### config.mk
export PLATFORM = ihp-sg13g2
export DESIGN_NAME = button_pulse_conditioner
export DESIGN_NICKNAME = d
export VERILOG_FILES = /design/src/rtl/button_pulse_conditioner.sv
export SDC_FILE = /design/constraint.sdc
export NUM_CORES = 1
export LEC_CHECK = 0
export ABC_CLOCK_PERIOD_IN_PS = 1700
export BUFFER_PORTS_ARGS = -buffer_cell sg13g2_buf_2
export CAP_MARGIN = 0
export CORE_UTILIZATION = 50
export DETAILED_ROUTE_END_ITERATION = 6
export MAX_ROUTING_LAYER = Metal4
export PLACE_DENSITY = 0.77
export SKIP_LAST_GASP = 1
export SLEW_MARGIN = 20
export SYNTH_ARGS = -nofsm -noshare
export SYNTH_HDL_FRONTEND = slang
export SYNTH_SLANG_ARGS = --single-unit
### constraint.sdc
create_clock -name clk -period 1.7 [get_ports clk]
set_input_delay 0.255 -clock clk [delete_from_list [all_inputs] [get_ports clk]]
set_output_delay 0.255 -clock clk [all_outputs]
set_load 0.01 [all_outputs]
### src/rtl/button_pulse_conditioner.sv
// button_pulse_conditioner: synchronises and debounces a push button, emitting press/release pulses,
// a debounced level and optional auto-repeat pulses while held.
module button_pulse_conditioner #(
  parameter int SYNC_STAGES     = 2,
  parameter int DEBOUNCE_CYCLES = 500000,
  parameter int REPEAT_EN       = 0,
  parameter int REPEAT_DELAY    = 25000000,
  parameter int REPEAT_PERIOD   = 10000000
) (
  input  logic clk,
  input  logic reset,
  input  logic button_in,
  output logic press_pulse,
  output logic release_pulse,
  output logic button_level,
  output logic repeat_active
);
  localparam int MAX_DR  = (DEBOUNCE_CYCLES > REPEAT_DELAY) ? DEBOUNCE_CYCLES : REPEAT_DELAY;
  localparam int MAX_CYC = (MAX_DR > REPEAT_PERIOD) ? MAX_DR : REPEAT_PERIOD;
  localparam int CW      = $clog2(MAX_CYC) + 1;
  localparam logic [CW-1:0] DEB_LAST = CW'(DEBOUNCE_CYCLES - 1);
  localparam logic [CW-1:0] DLY_LAST = CW'(REPEAT_DELAY - 1);
  localparam logic [CW-1:0] PER_LAST = CW'(REPEAT_PERIOD - 1);
  localparam logic [CW-1:0] ONE      = CW'(1);
  localparam logic [2:0] IDLE        = 3'd0;
  localparam logic [2:0] DEB_PRESS   = 3'd1;
  localparam logic [2:0] PRESSED     = 3'd2;
  localparam logic [2:0] REPEAT      = 3'd3;
  localparam logic [2:0] DEB_RELEASE = 3'd4;
  logic [SYNC_STAGES-1:0] sync;
  logic                   btn_s;
  logic [2:0]             state, state_n;
  logic [CW-1:0]          cnt, cnt_n, cnt_inc;
  logic                   press_n, release_n;
  assign btn_s   = sync[SYNC_STAGES-1];
  // saturating increment so a long hold without repeat never wraps
  assign cnt_inc = &cnt ? cnt : cnt + ONE;
  always_comb begin
    state_n   = state;
    cnt_n     = cnt_inc;
    press_n   = 1'b0;
    release_n = 1'b0;
    case (state)
      IDLE: begin
        state_n = btn_s ? DEB_PRESS : IDLE;
        cnt_n   = btn_s ? ONE : '0;
      end
      DEB_PRESS:
        if (!btn_s) begin
          state_n = IDLE;
          cnt_n   = '0;
        end else if (cnt == DEB_LAST) begin
          state_n = PRESSED;
          cnt_n   = '0;
          press_n = 1'b1;
        end
      PRESSED:
        if (!btn_s) begin
          state_n = DEB_RELEASE;
          cnt_n   = ONE;
        end else if (REPEAT_EN != 0 && cnt == DLY_LAST) begin
          state_n = REPEAT;
          cnt_n   = '0;
          press_n = 1'b1;
        end
      REPEAT:
        if (!btn_s) begin
          state_n = DEB_RELEASE;
          cnt_n   = ONE;
        end else if (cnt == PER_LAST) begin
          cnt_n   = '0;
          press_n = 1'b1;
        end
      DEB_RELEASE:
        if (btn_s) begin
          state_n = PRESSED;
          cnt_n   = '0;
        end else if (cnt == DEB_LAST) begin
          state_n   = IDLE;
          cnt_n     = '0;
          release_n = 1'b1;
        end
      default: begin
        state_n = IDLE;
        cnt_n   = '0;
      end
    endcase
  end
  always_ff @(posedge clk or posedge reset) begin
    if (reset) begin
      sync          <= '0;
      state         <= IDLE;
      cnt           <= '0;
      press_pulse   <= 1'b0;
      release_pulse <= 1'b0;
      button_level  <= 1'b0;
      repeat_active <= 1'b0;
    end else begin
      sync          <= {sync[SYNC_STAGES-2:0], button_in};
      state         <= state_n;
      cnt           <= cnt_n;
      press_pulse   <= press_n;
      release_pulse <= release_n;
      button_level  <= state_n == PRESSED || state_n == REPEAT || state_n == DEB_RELEASE;
      repeat_active <= state_n == REPEAT;
    end
  end
endmodule

### ihp-sg13g2_excerpts/config.mk
# Excerpt of ihp-sg13g2/config.mk
# A value set with ?= is a default, which the design's own settings replace.
export DONT_USE_CELLS += \
sg13g2_lgcp_1 \
sg13g2_sighold \
sg13g2_slgcp_1 \
sg13g2_dfrbp_2
export CORE_MARGIN ?= 17.5
export PLACE_DENSITY ?= 0.65
export MIN_ROUTING_LAYER    ?= Metal2
export MAX_ROUTING_LAYER    ?= Metal5
### ihp-sg13g2_excerpts/tech.lef
# Excerpt of ihp-sg13g2/lef/sg13g2_tech.lef
LAYER Metal2
  TYPE ROUTING ;
  DIRECTION VERTICAL ;
  PITCH 0.48 ;
  WIDTH 0.20 ;
END Metal2
LAYER Metal3
  TYPE ROUTING ;
  DIRECTION HORIZONTAL ;
  PITCH 0.42 ;
  WIDTH 0.20 ;
END Metal3
LAYER Metal4
  TYPE ROUTING ;
  DIRECTION VERTICAL ;
  PITCH 0.48 ;
  WIDTH 0.20 ;
END Metal4
LAYER Metal5
  TYPE ROUTING ;
  DIRECTION HORIZONTAL ;
  PITCH 0.42 ;
  WIDTH 0.20 ;
END Metal5
# Excerpt of ihp-sg13g2/lef/sg13g2_stdcell.lef
SITE CoreSite
  CLASS CORE ;
  SIZE 0.48 BY 3.78 ;
END CoreSite
### ihp-sg13g2_excerpts/setRC.tcl
# Excerpt of ihp-sg13g2/setRC.tcl
# Resistance in kohm and capacitance in pF, per um of wire. Final timing uses extracted values instead.
set_layer_rc -layer Metal2 -resistance 2.53519E-03 -capacitance 1.69121E-04
set_layer_rc -layer Metal3 -resistance 1.54329E-03 -capacitance 1.82832E-04
set_layer_rc -layer Metal4 -resistance 6.31424E-04 -capacitance 1.66454E-04
set_layer_rc -layer Metal5 -resistance 6.84051E-04 -capacitance 8.57431E-05
set_wire_rc -signal -resistance 2.07259E-03 -capacitance 1.73072E-04
set_wire_rc -clock -resistance 2.48603E-03 -capacitance 1.44812E-04
### ihp-sg13g2_excerpts/cells.lib
/* Excerpt of the cell library that the flow read, with its values unchanged. It holds, for a
   selection of cell families, the type with the most total area after synthesis (run 1). Some cells
   of the worst setup path after synthesis (run 1) are included. Some of that path's arcs have their
   delay table, in full. Of an arc's conditions, only those that set its delay on the path are kept.
   Other cells, attributes and tables are omitted. */
/* ihp-sg13g2/lib/sg13g2_stdcell_typ_1p20V_25C.lib */
library (sg13g2_stdcell_typ_1p20V_25C) {
  delay_model : table_lookup;
  capacitive_load_unit (1,pf);
  leakage_power_unit : "1pW";
  time_unit : "1ns";
  voltage_unit : "1V";
  nom_temperature : 25;
  nom_voltage : 1.2;
  operating_conditions (sg13g2_stdcell_typ_1p20V_25C) {
    process : 1;
    temperature : 25;
    voltage : 1.2;
  }
  lu_table_template (TIMING_DELAY_7x7ds1) {
    variable_1 : input_net_transition;
    variable_2 : total_output_net_capacitance;
  }
  cell (sg13g2_a21oi_1) {
    area : 9.072;
    cell_leakage_power : 114.477;
    pin (Y) {
      direction : "output";
      function : "!((A1*A2)+B1)";
      max_capacitance : 0.3;
    }
    pin (A1) {
      direction : "input";
      capacitance : 0.00301392;
    }
    pin (A2) {
      direction : "input";
      capacitance : 0.00304949;
    }
    pin (B1) {
      direction : "input";
      capacitance : 0.00287829;
    }
  }
  cell (sg13g2_and4_1) {
    area : 14.5152;
    cell_leakage_power : 151.909;
    pin (X) {
      direction : "output";
      function : "(A*B*C*D)";
      max_capacitance : 0.3;
    }
    pin (A) {
      direction : "input";
      capacitance : 0.00236977;
    }
    pin (B) {
      direction : "input";
      capacitance : 0.00249579;
    }
    pin (C) {
      direction : "input";
      capacitance : 0.00249119;
    }
    pin (D) {
      direction : "input";
      capacitance : 0.00249915;
    }
  }
  cell (sg13g2_dfrbpq_1) {
    area : 48.9888;
    cell_leakage_power : 510.516;
    pin (Q) {
      direction : "output";
      function : "IQ";
      max_capacitance : 0.3;
    }
    pin (CLK) {
      direction : "input";
      capacitance : 0.00276968;
    }
    pin (D) {
      direction : "input";
      capacitance : 0.00141962;
    }
    pin (RESET_B) {
      direction : "input";
      capacitance : 0.00508666;
    }
    ff (IQ,IQN) {
      clear : "RESET_B'";
      clocked_on : "CLK";
      next_state : "D";
    }
  }
  cell (sg13g2_mux2_1) {
    area : 18.144;
    pin (X) {
      direction : "output";
      function : "(!S*A0)+(S*A1)";
      max_capacitance : 0.3;
      timing () {
        related_pin : "S";
        timing_sense : negative_unate;
        timing_type : combinational;
        when : "(A0 * !A1)";
        cell_rise (TIMING_DELAY_7x7ds1) {
          index_1 ("0.0186, 0.0966, 0.174, 0.3294, 0.6408, 1.263, 2.5074");
          index_2 ("0.001, 0.0234, 0.039, 0.0648, 0.108, 0.18, 0.3");
          values ( \
            "0.115562, 0.184804, 0.228487, 0.300162, 0.420002, 0.619189, 0.950864", \
            "0.148863, 0.218209, 0.261906, 0.333675, 0.453421, 0.652689, 0.984593", \
            "0.169573, 0.238893, 0.282511, 0.354227, 0.473924, 0.673092, 1.00505", \
            "0.198968, 0.268352, 0.312032, 0.383808, 0.503451, 0.702602, 1.03451", \
            "0.239616, 0.309238, 0.352924, 0.424786, 0.544443, 0.743686, 1.07545", \
            "0.291374, 0.361519, 0.405289, 0.477068, 0.596893, 0.796155, 1.12786", \
            "0.354329, 0.426147, 0.46997, 0.541779, 0.661602, 0.861093, 1.19323" \
          );
        }
      }
    }
    pin (A0) {
      direction : "input";
      capacitance : 0.00278055;
    }
    pin (A1) {
      direction : "input";
      capacitance : 0.00288461;
    }
    pin (S) {
      direction : "input";
      capacitance : 0.00505031;
    }
  }
  cell (sg13g2_nand4_1) {
    area : 10.8864;
    cell_leakage_power : 91.5718;
    pin (Y) {
      direction : "output";
      function : "!(A*B*C*D)";
      max_capacitance : 0.3;
    }
    pin (A) {
      direction : "input";
      capacitance : 0.00287103;
    }
    pin (B) {
      direction : "input";
      capacitance : 0.00301034;
    }
    pin (C) {
      direction : "input";
      capacitance : 0.00302907;
    }
    pin (D) {
      direction : "input";
      capacitance : 0.00299934;
    }
  }
  cell (sg13g2_nor4_2) {
    area : 21.7728;
    pin (Y) {
      direction : "output";
      function : "!(A+B+C+D)";
      max_capacitance : 0.6;
      timing () {
        related_pin : "B";
        timing_sense : negative_unate;
        timing_type : combinational;
        cell_rise (TIMING_DELAY_7x7ds1) {
          index_1 ("0.0186, 0.0966, 0.174, 0.3294, 0.6408, 1.263, 2.5074");
          index_2 ("0.001, 0.0468, 0.078, 0.1296, 0.216, 0.36, 0.6");
          values ( \
            "0.106402, 0.381209, 0.565723, 0.870422, 1.38039, 2.23012, 3.64633", \
            "0.131772, 0.407908, 0.592791, 0.898184, 1.40872, 2.25888, 3.6756", \
            "0.148284, 0.429142, 0.614416, 0.91995, 1.43094, 2.28123, 3.69725", \
            "0.171035, 0.469407, 0.655678, 0.961455, 1.47611, 2.32276, 3.73989", \
            "0.198486, 0.541047, 0.735455, 1.04524, 1.55715, 2.40812, 3.82583", \
            "0.229612, 0.652975, 0.869757, 1.19948, 1.724, 2.5772, 3.99471", \
            "0.283305, 0.82364, 1.08197, 1.45514, 2.02385, 2.90841, 4.33699" \
          );
        }
      }
    }
    pin (A) {
      direction : "input";
      capacitance : 0.00575888;
    }
    pin (B) {
      direction : "input";
      capacitance : 0.00571716;
    }
    pin (C) {
      direction : "input";
      capacitance : 0.00567206;
    }
    pin (D) {
      direction : "input";
      capacitance : 0.00553397;
    }
  }
  cell (sg13g2_xnor2_1) {
    area : 14.5152;
    cell_leakage_power : 194.767;
    pin (Y) {
      direction : "output";
      function : "!(A^B)";
      max_capacitance : 0.3;
    }
    pin (A) {
      direction : "input";
      capacitance : 0.00562179;
    }
    pin (B) {
      direction : "input";
      capacitance : 0.00508831;
    }
  }
}
== Cells and area after synthesis (run 1), for the excerpt's cell types ==
{| class="wikitable"
|+ Instances and area
! cell type !! count !! area (sq um)
|-
| dfrbpq_1 || 35 || 1714.6
|-
| a21oi_1 || 21 || 190.5
|-
| xnor2_1 || 9 || 130.6
|-
| nand4_1 || 11 || 119.8
|-
| and4_1 || 7 || 101.6
|-
| nor4_2 || 3 || 65.3
|-
| mux2_1 || 2 || 36.3
|-
| other types (20) || 112 || 1064.8
|-
| all cells || 200 || 3423.5
|}

== Cell delays on the worst setup path before layout (run 1) ==
Ideal clock, no wire load.

* Path type: register -> register
* Clock arrival at the launching flip-flop: 0.0000 ns

{| class="wikitable"
|+ Arcs
! cell type !! arc !! edges !! input slew (ns) !! load capacitance (pF) !! arc delay (ns) !! output arrival (ns)
|-
| dfrbpq_1 || CLK to Q || rise to rise || 0.0000 || 0.0176 || 0.1957 || 0.1957
|-
| nand4_1 || B to Y || rise to fall || 0.0810 || 0.0232 || 0.2731 || 0.4688
|-
| nor4_2 || B to Y || fall to rise || 0.2821 || 0.0170 || 0.2662 || 0.7351
|-
| nand4_1 || D to Y || rise to fall || 0.2186 || 0.0050 || 0.1681 || 0.9032
|-
| mux2_1 || S to X || fall to rise || 0.1039 || 0.0023 || 0.1548 || 1.0580
|-
| nor2b_1 || B_N to Y || rise to rise || 0.0323 || 0.0014 || 0.0802 || 1.1382
|}

* Arrival time: 1.1382 ns
* Data required time: 1.5774 ns
* Path slack: 0.4392 ns

==> results of run 1 <==
[per-layer routing]
metal	routed length, um	track usage (%)
Metal3	2341	8.689
Metal2	2770	14.82
Metal5	0	-
Metal4	235	0.03431
[layout make-up]
cell class / count / area [sq um]
fill: 362 / 2845
sequential: 35 / 1715
multi-input combinational: 150 / 1611
timing repair buffer: 18 / 143.3
clock buffer: 9 / 130.6
inverter: 8 / 43.55
clock inverter: 5 / 27.22
[sequential cells by signal (all words and copies together), names as in the netlist]
name           flops
repeat_active      1
cnt               26
button_level       1
state              3
release_pulse      1
press_pulse        1
sync               2
[layout by cell type, fill, tap and decap left out, types with 9 or more instances in the layout]
cell type  count
o21ai_1        9
nand2_1       14
a21oi_1       21
inv_1         13
buf_4          9
and2_1         9
nand3_1        9
xnor2_1        9
buf_1         11
dfrbpq_1      35
xor2_1         9
nand4_1       11
[cells by family after synthesis]
group | after synthesis | synth area share (%)
compound gates | 41 | 11.70
simple gates | 89 | 26.66
flops | 35 | 50.08
xor+xnor | 18 | 7.632
buf+inv | 15 | 2.862
mux | 2 | 1.060
[power breakdown]
part	internal [W]	switching (W)
Combinational	0.0000122	0.0000249
Sequential	0.00112	0.00000723
Clock	0.000202	0.000189
Total	0.00133	0.000221
[path summary, 6_finish.rpt]
kind                       cells after the start                 to              start
hold / removal                                 1  sync[0]$_DFF_PP0_          button_in
max in group asynchronous                      4  cnt[20]$_DFF_PP0_              reset
min in group asynchronous                      2   cnt[9]$_DFF_PP0_              reset
hold reg to reg                                0  sync[1]$_DFF_PP0_  sync[0]$_DFF_PP0_
setup reg to reg                               6   cnt[1]$_DFF_PP0_   cnt[8]$_DFF_PP0_
setup / recovery                               6   cnt[1]$_DFF_PP0_   cnt[8]$_DFF_PP0_
[through the flow]
stage,cells,power (W),area [sq um],hold slack [ps]
floorplan,200,0.001163,3424,183.6
global placement,211,0.001175,3513,184.0
detailed placement,211,0.001175,3513,184.2
CTS,225,0.001564,3671,109.9
global route,225,0.001601,3671,92.63
finish,225,0.001554,3671,121.0
[Yosys cell counts]
library cell,n
a221oi_1,1
nand2b_1,3
nand3b_1,2
and4_1,7
mux2_1,2
nand4_1,11
a21o_1,3
nand2_1,14
and3_1,3
inv_1,8
buf_2,2
nor4_1,6
xnor2_1,9
a21oi_1,21
or2_1,4
nor2b_1,5
nor4_2,3
and2_1,9
nor2_1,3
dfrbpq_1,35
or3_1,3
xor2_1,9
a22oi_1,7
nor3_1,7
buf_1,5
nand3_1,9
o21ai_1,9
[critical path, stage by stage (launching register included)]
cell and delay, ps:
dfrbpq_1 230, nand4_1 320, nor4_2 260, nand4_1 150, buf_1 170, buf_1 180
a21oi_1 90
==> summary.txt, run 1 <==
Placed design
  • Final RePlAce weighted congestion: 0.5549
  • Pre-CTS setup slack: around 190 ps
  • Input/output buffers: 6
  • Final HPWL DP: approximately 3.9 mm

Synthesis
  • YS warnings: 1
  • Synth top area share: 50.08%
  • Synth Instances: 200
  • Mapped Area: between 3000 and 4000 sq um
  • Sequential area share after synthesis: between 50% and 60%
  • Top cells by area, synth: dfrbpq_1 (50%), a21oi_1 (5.6%), xnor2_1 (3.8%)
  • Leading area contributor after synthesis: dfrbpq_1
  • Avg Cell Area, Syn: 17.12 sq um
  • Unique masters post-synth: 27
  • Post-synth net total: 203
  • Yosys reg bits: 35

Route
  • Drt first pass iters: 4
  • Final WL: 5.347 mm
  • WL/cell: about 24 um
  • DRC errors left: 0
  • Vias: 1532
  • Drt initial violations: 80
  • Vias per cell: 6.809
  • Antenna-violating nets left: 0

STA
  • Rel. slew slack: between 80% and 90%
  • Unrepaired setup endpoints after global routing: false
  • Max Clock Freq: between 0.6 and 0.7 GHz
  • Final Slew Violations: 0
  • Max-fanout violation count: 0
  • Slew @ Worst Pin: around 340 ps
  • Final worst slack: around 160 ps
  • Setup violators final: 0
  • Setup tns final: 0 ps
  • Tmin final: 1537 ps
  • Clock Skew: slightly below 6 ps
  • Final Cycle Share: 90.42%
  • Fin. Hold Viols: 0

CTS
  • Skew-Pair Late Insertion Delay: around 220 ps
  • TritonCTS buffer count: 9
  • Setup Fix Bufs, Post-CTS: 0
  • Post-CTS sizing: 0
  • Clock sinks: 35
  • Clk slew on worst S/H paths: 40 ps
  • Maximum clock insertion buffer count: 2
  • CTS H-tree lvls: 3
  • CTS tree: built
  • Cts hold-fix bufs: 0
  • CTS root buffer: buf_4

Critical path
  • R2r setup slk: 160 ps
  • CP required: around 1800 ps
  • CP Capture Type: register
  • Critical path class: reg2reg
  • Crit Path Max Fanout: 8
  • Worst Setup Start Kind: register
  • CP arrival: roughly 1600 ps

Pwr
  • P_leak: 189.7 nW
  • Max VDD drop: between 2 and 2.5 mV
  • Power Density: between 400 and 500 nW/um^2

Die
  • Chip height: roughly 120 um
  • Rows: 21
  • Initial Utilization: between 50% and 60%
  • Die area: 13870 sq um
  • Die X: around 120 um
  • I/O pins: 7
  • Tapcells: 0
  • Core Area: 6516 sq um

Global route
  • First-pass GRT wire length: slightly below 9 mm
  • Initial antenna violation count: 0
  • Total grt overflow: 0
  • Largest net degree at the start of global routing: 9
  • Vias in the first global route: between 1500 and 2000
  • GRT Total Usage: under 10%

Cells and area
  • Synth-to-layout area growth: 7.207%
  • # diodes: 0
  • Layout Utilization: 56.34%
  • Layout Nets: 225
  • Layout cell share with drive strength beyond 1: about 8.4%

Outcome
  • Status: complete, no violations

Hold path
  • Hold Crit Class: in2reg

Flow run
  • Maxcap violations: 0
No activity file was read; power rests on OpenSTA's default activity.
==> run 2: changes to the inputs <==
==> constraint.sdc (replaced) <==
create_clock -name clk -period 1.7 [get_ports clk]
set_input_delay 0.34 -clock clk [delete_from_list [all_inputs] [get_ports clk]]
set_output_delay 0.34 -clock clk [all_outputs]
set_load 0.01 [all_outputs]
==> run 2 against run 1 <==
Compared with the run above:
- sequential share of layout area is essentially flat
- wire length grew 0.88%
- first-iteration DRC count grew 15%
- final cell count is the same
- die area is the same
- utilization is essentially flat
- non-clock buffer count is the same
- critical path depth is the same
==> summary.txt, run 2 (synthesized netlist as in run 1, its figures left out) <==
Global route
  • Total grt overflow: 0 (unchanged)
  • Vias in the first global route: 1583 (+3.8%)
  • First-pass GRT wire length: 9.122 mm (+3.8%)
  • Largest net degree at the start of global routing: 9 (unchanged)
  • Initial antenna violation count: 0 (unchanged)
  • GRT Total Usage: 8.251% (+0.32 points)

Critical path
  • CP arrival: 1640 ps (about the same)
  • R2R Path End: cnt[2]$_DFF_PP0_
  • Reg2reg start: cnt[8]$_DFF_PP0_
  • CP required: 1800 ps (about the same)
  • Reg2Reg Depth: 6 (unchanged)
  • Worst Setup SP: cnt[8]$_DFF_PP0_
  • Critical path class: reg2reg
  • Setup crit end: cnt[2]$_DFF_PP0_
  • Worst Setup Start Kind: register
  • R2r setup slk: 160 ps (about the same)
  • CP Capture Type: register
  • Crit Path Max Fanout: 8 (unchanged)

Pwr
  • P_leak: 187.4 nW (-1.2%)
  • Int Power: 0.001333 W (about the same)
  • Switching part of the total power: 14.53% (+0.31 points)
  • Clock power share: 25.4% (+0.2 points)
  • Sequential power share: 72.1% (-0.3 points)
  • Max VDD drop: 2.631 mV (+24%)
  • Psw: 0.0002266 W (+2.5%)
  • Power Density: 424.6 nW/um^2 (+0.32%)
  • Comb power frac: 2.4% (about the same)

CTS
  • Setup Fix Bufs, Post-CTS: 0 (unchanged)
  • Clk slew on worst S/H paths: 40 ps (about the same)
  • Clock sinks: 35 (unchanged)
  • Skew-Pair Late Insertion Delay: 230 ps (about the same)
  • Maximum clock insertion buffer count: 2 (unchanged)
  • CTS tree: built
  • TritonCTS buffer count: 9 (unchanged)
  • Post-CTS sizing: 0 (unchanged)
  • Cts hold-fix bufs: 0 (unchanged)
  • CTS H-tree lvls: 3 (unchanged)
  • CTS root buffer: buf_4

Route
  • Drt initial violations: 92 (+15%)
  • Antenna-violating nets left: 0 (unchanged)
  • Vias per cell: 7.000 (+2.8%)
  • WL/cell: 23.97 um (+0.88%)
  • Final WL: 5.394 mm (+0.88%)
  • Metal2 wire length: 2.702 mm (-2.5%)
  • DRC errors left: 0 (unchanged)
  • Vias: 1575 (+2.8%)
  • Drt first pass iters: 4 (unchanged)
  • Metal3 wire len: 2.474 mm (+5.7%)
  • Metal4 WL: 217 um (-7.7%)

Placed design
  • Placed cells: 211 (unchanged)
  • Final HPWL DP: 3.991 mm (+2.2%)
  • Final RePlAce weighted congestion: 0.5558 (+0.16%)
  • Pre-CTS setup slack: 198.1 ps (+9.839 ps)
  • Input/output buffers: 6 (unchanged)

Cells and area
  • Layout Nets: 225 (unchanged)
  • Largest registers: cnt x26, state x3, sync x2
  • Layout cell share with drive strength beyond 1: 8.889% (+0.44 points)
  • Max reg flops: 26 (unchanged)
  • # diodes: 0 (unchanged)
  • Top reg by flops: cnt
  • Most frequent cells in the layout: dfrbpq_1 (35), a21oi_1 (21), nand2_1 (14)
  • Finished Layout Cells: 225 (unchanged)
  • Synth-to-layout area growth: 7.260% (about the same)
  • # fillers: 373 (+3.0%)
  • Leading cell type in the layout, fill and taps excluded: dfrbpq_1

STA
  • Slew @ Worst Pin: 357.1 ps (+13.06 ps)
  • Unrepaired setup endpoints after global routing: false
  • Rel. slew slack: 85.76% (-0.52 points)
  • Clock Skew: 7.614 ps (+1.813 ps)
  • Final worst slack: 157.7 ps (-5.144 ps)
  • Final Slew Violations: 0 (unchanged)
  • Setup tns final: 0 ps (unchanged)
  • Fin. Hold Viols: 0 (unchanged)
  • Max Clock Freq: 0.6484 GHz (-0.33%)
  • Final Cycle Share: 90.73% (+0.30 points)
  • Tmin final: 1542 ps (+5.144 ps)
  • Setup violators final: 0 (unchanged)
  • Max-fanout violation count: 0 (unchanged)

Flow run
  • Maxcap violations: 0 (unchanged)

Hold path
  • Hold Crit Start: sync[0]$_DFF_PP0_
  • Hold Crit Class: reg2reg

Die
  • Tapcells: 0 (unchanged)
  • Die area: 13870 sq um (unchanged)
  • Core Area: 6516 sq um (unchanged)
  • Initial Utilization: 52.55% (unchanged)
  • I/O pins: 7 (unchanged)
  • Rows: 21 (unchanged)
  • Die X: 117.8 um (unchanged)
  • Chip height: 117.8 um (unchanged)

Outcome
  • Status: complete, no violations
run 2: routing by layer:
| metal | GRT usage, % | share of wire (%) | vias to the layer above |
|---|---|---|---|
| Metal1 | - | - | 800 |
| Metal3 | 9.254 | 46 | 55 |
| Metal2 | 15.09 | 50 | 720 |
| Metal5 | - | 0 | - |
| Metal4 | 0.06861 | 4.0 | 0 |
run 2: stage by stage:
step           power, W  utilization (%)  hold slack (ps)  area [sq um]
4_1_cts        0.001570            56.36            195.6          3672
2_1_floorplan  0.001163                -            183.6          3424
3_3_place_gp   0.001175            53.94            184.1          3514
3_5_place_dp   0.001176            53.94            195.3          3514
5_1_grt        0.001609            56.36            172.6          3672
6_report       0.001559            56.36            200.5          3672
run 2: how the worst min path moves through the flow:
stage	end	cells after the start	slack, ps
detailed placement	sync[1]$_DFF_PP0_	0	200
finish	sync[1]$_DFF_PP0_	0	200
global placement	sync[1]$_DFF_PP0_	0	180
CTS	sync[0]$_DFF_PP0_	1	200
floorplan	sync[1]$_DFF_PP0_	0	180
global route	sync[0]$_DFF_PP0_	1	170
run 2: critical path, cell delays in order, from the launching register on:
cell      delay (ps)
dfrbpq_1         230
nand4_1          350
nor4_2           240
nand4_1          140
buf_1            170
buf_1            180
a21oi_1           90
run 2: power groups by stage:
| stage | Clock [W] | Combinational [W] | Sequential, W |
|---|---|---|---|
| detailed placement | 0 | 0.0000377 | 0.00114 |
| global placement | 0 | 0.0000374 | 0.00114 |
| CTS | 0.000408 | 0.0000380 | 0.00112 |
| finish | 0.000397 | 0.0000378 | 0.00113 |
| global route | 0.000441 | 0.0000430 | 0.00112 |
| floorplan | 0 | 0.0000260 | 0.00114 |
run 2: layout make-up:
class / count / area [sq um] / area share (%)
sequential: 35 / 1715 / 46.69
timing repair buffer: 18 / 145.2 / 3.953
multi-input combinational: 150 / 1611 / 43.87
clock buffer: 9 / 130.6 / 3.557
clock inverter: 5 / 27.22 / 0.7411
inverter: 8 / 43.55 / 1.186
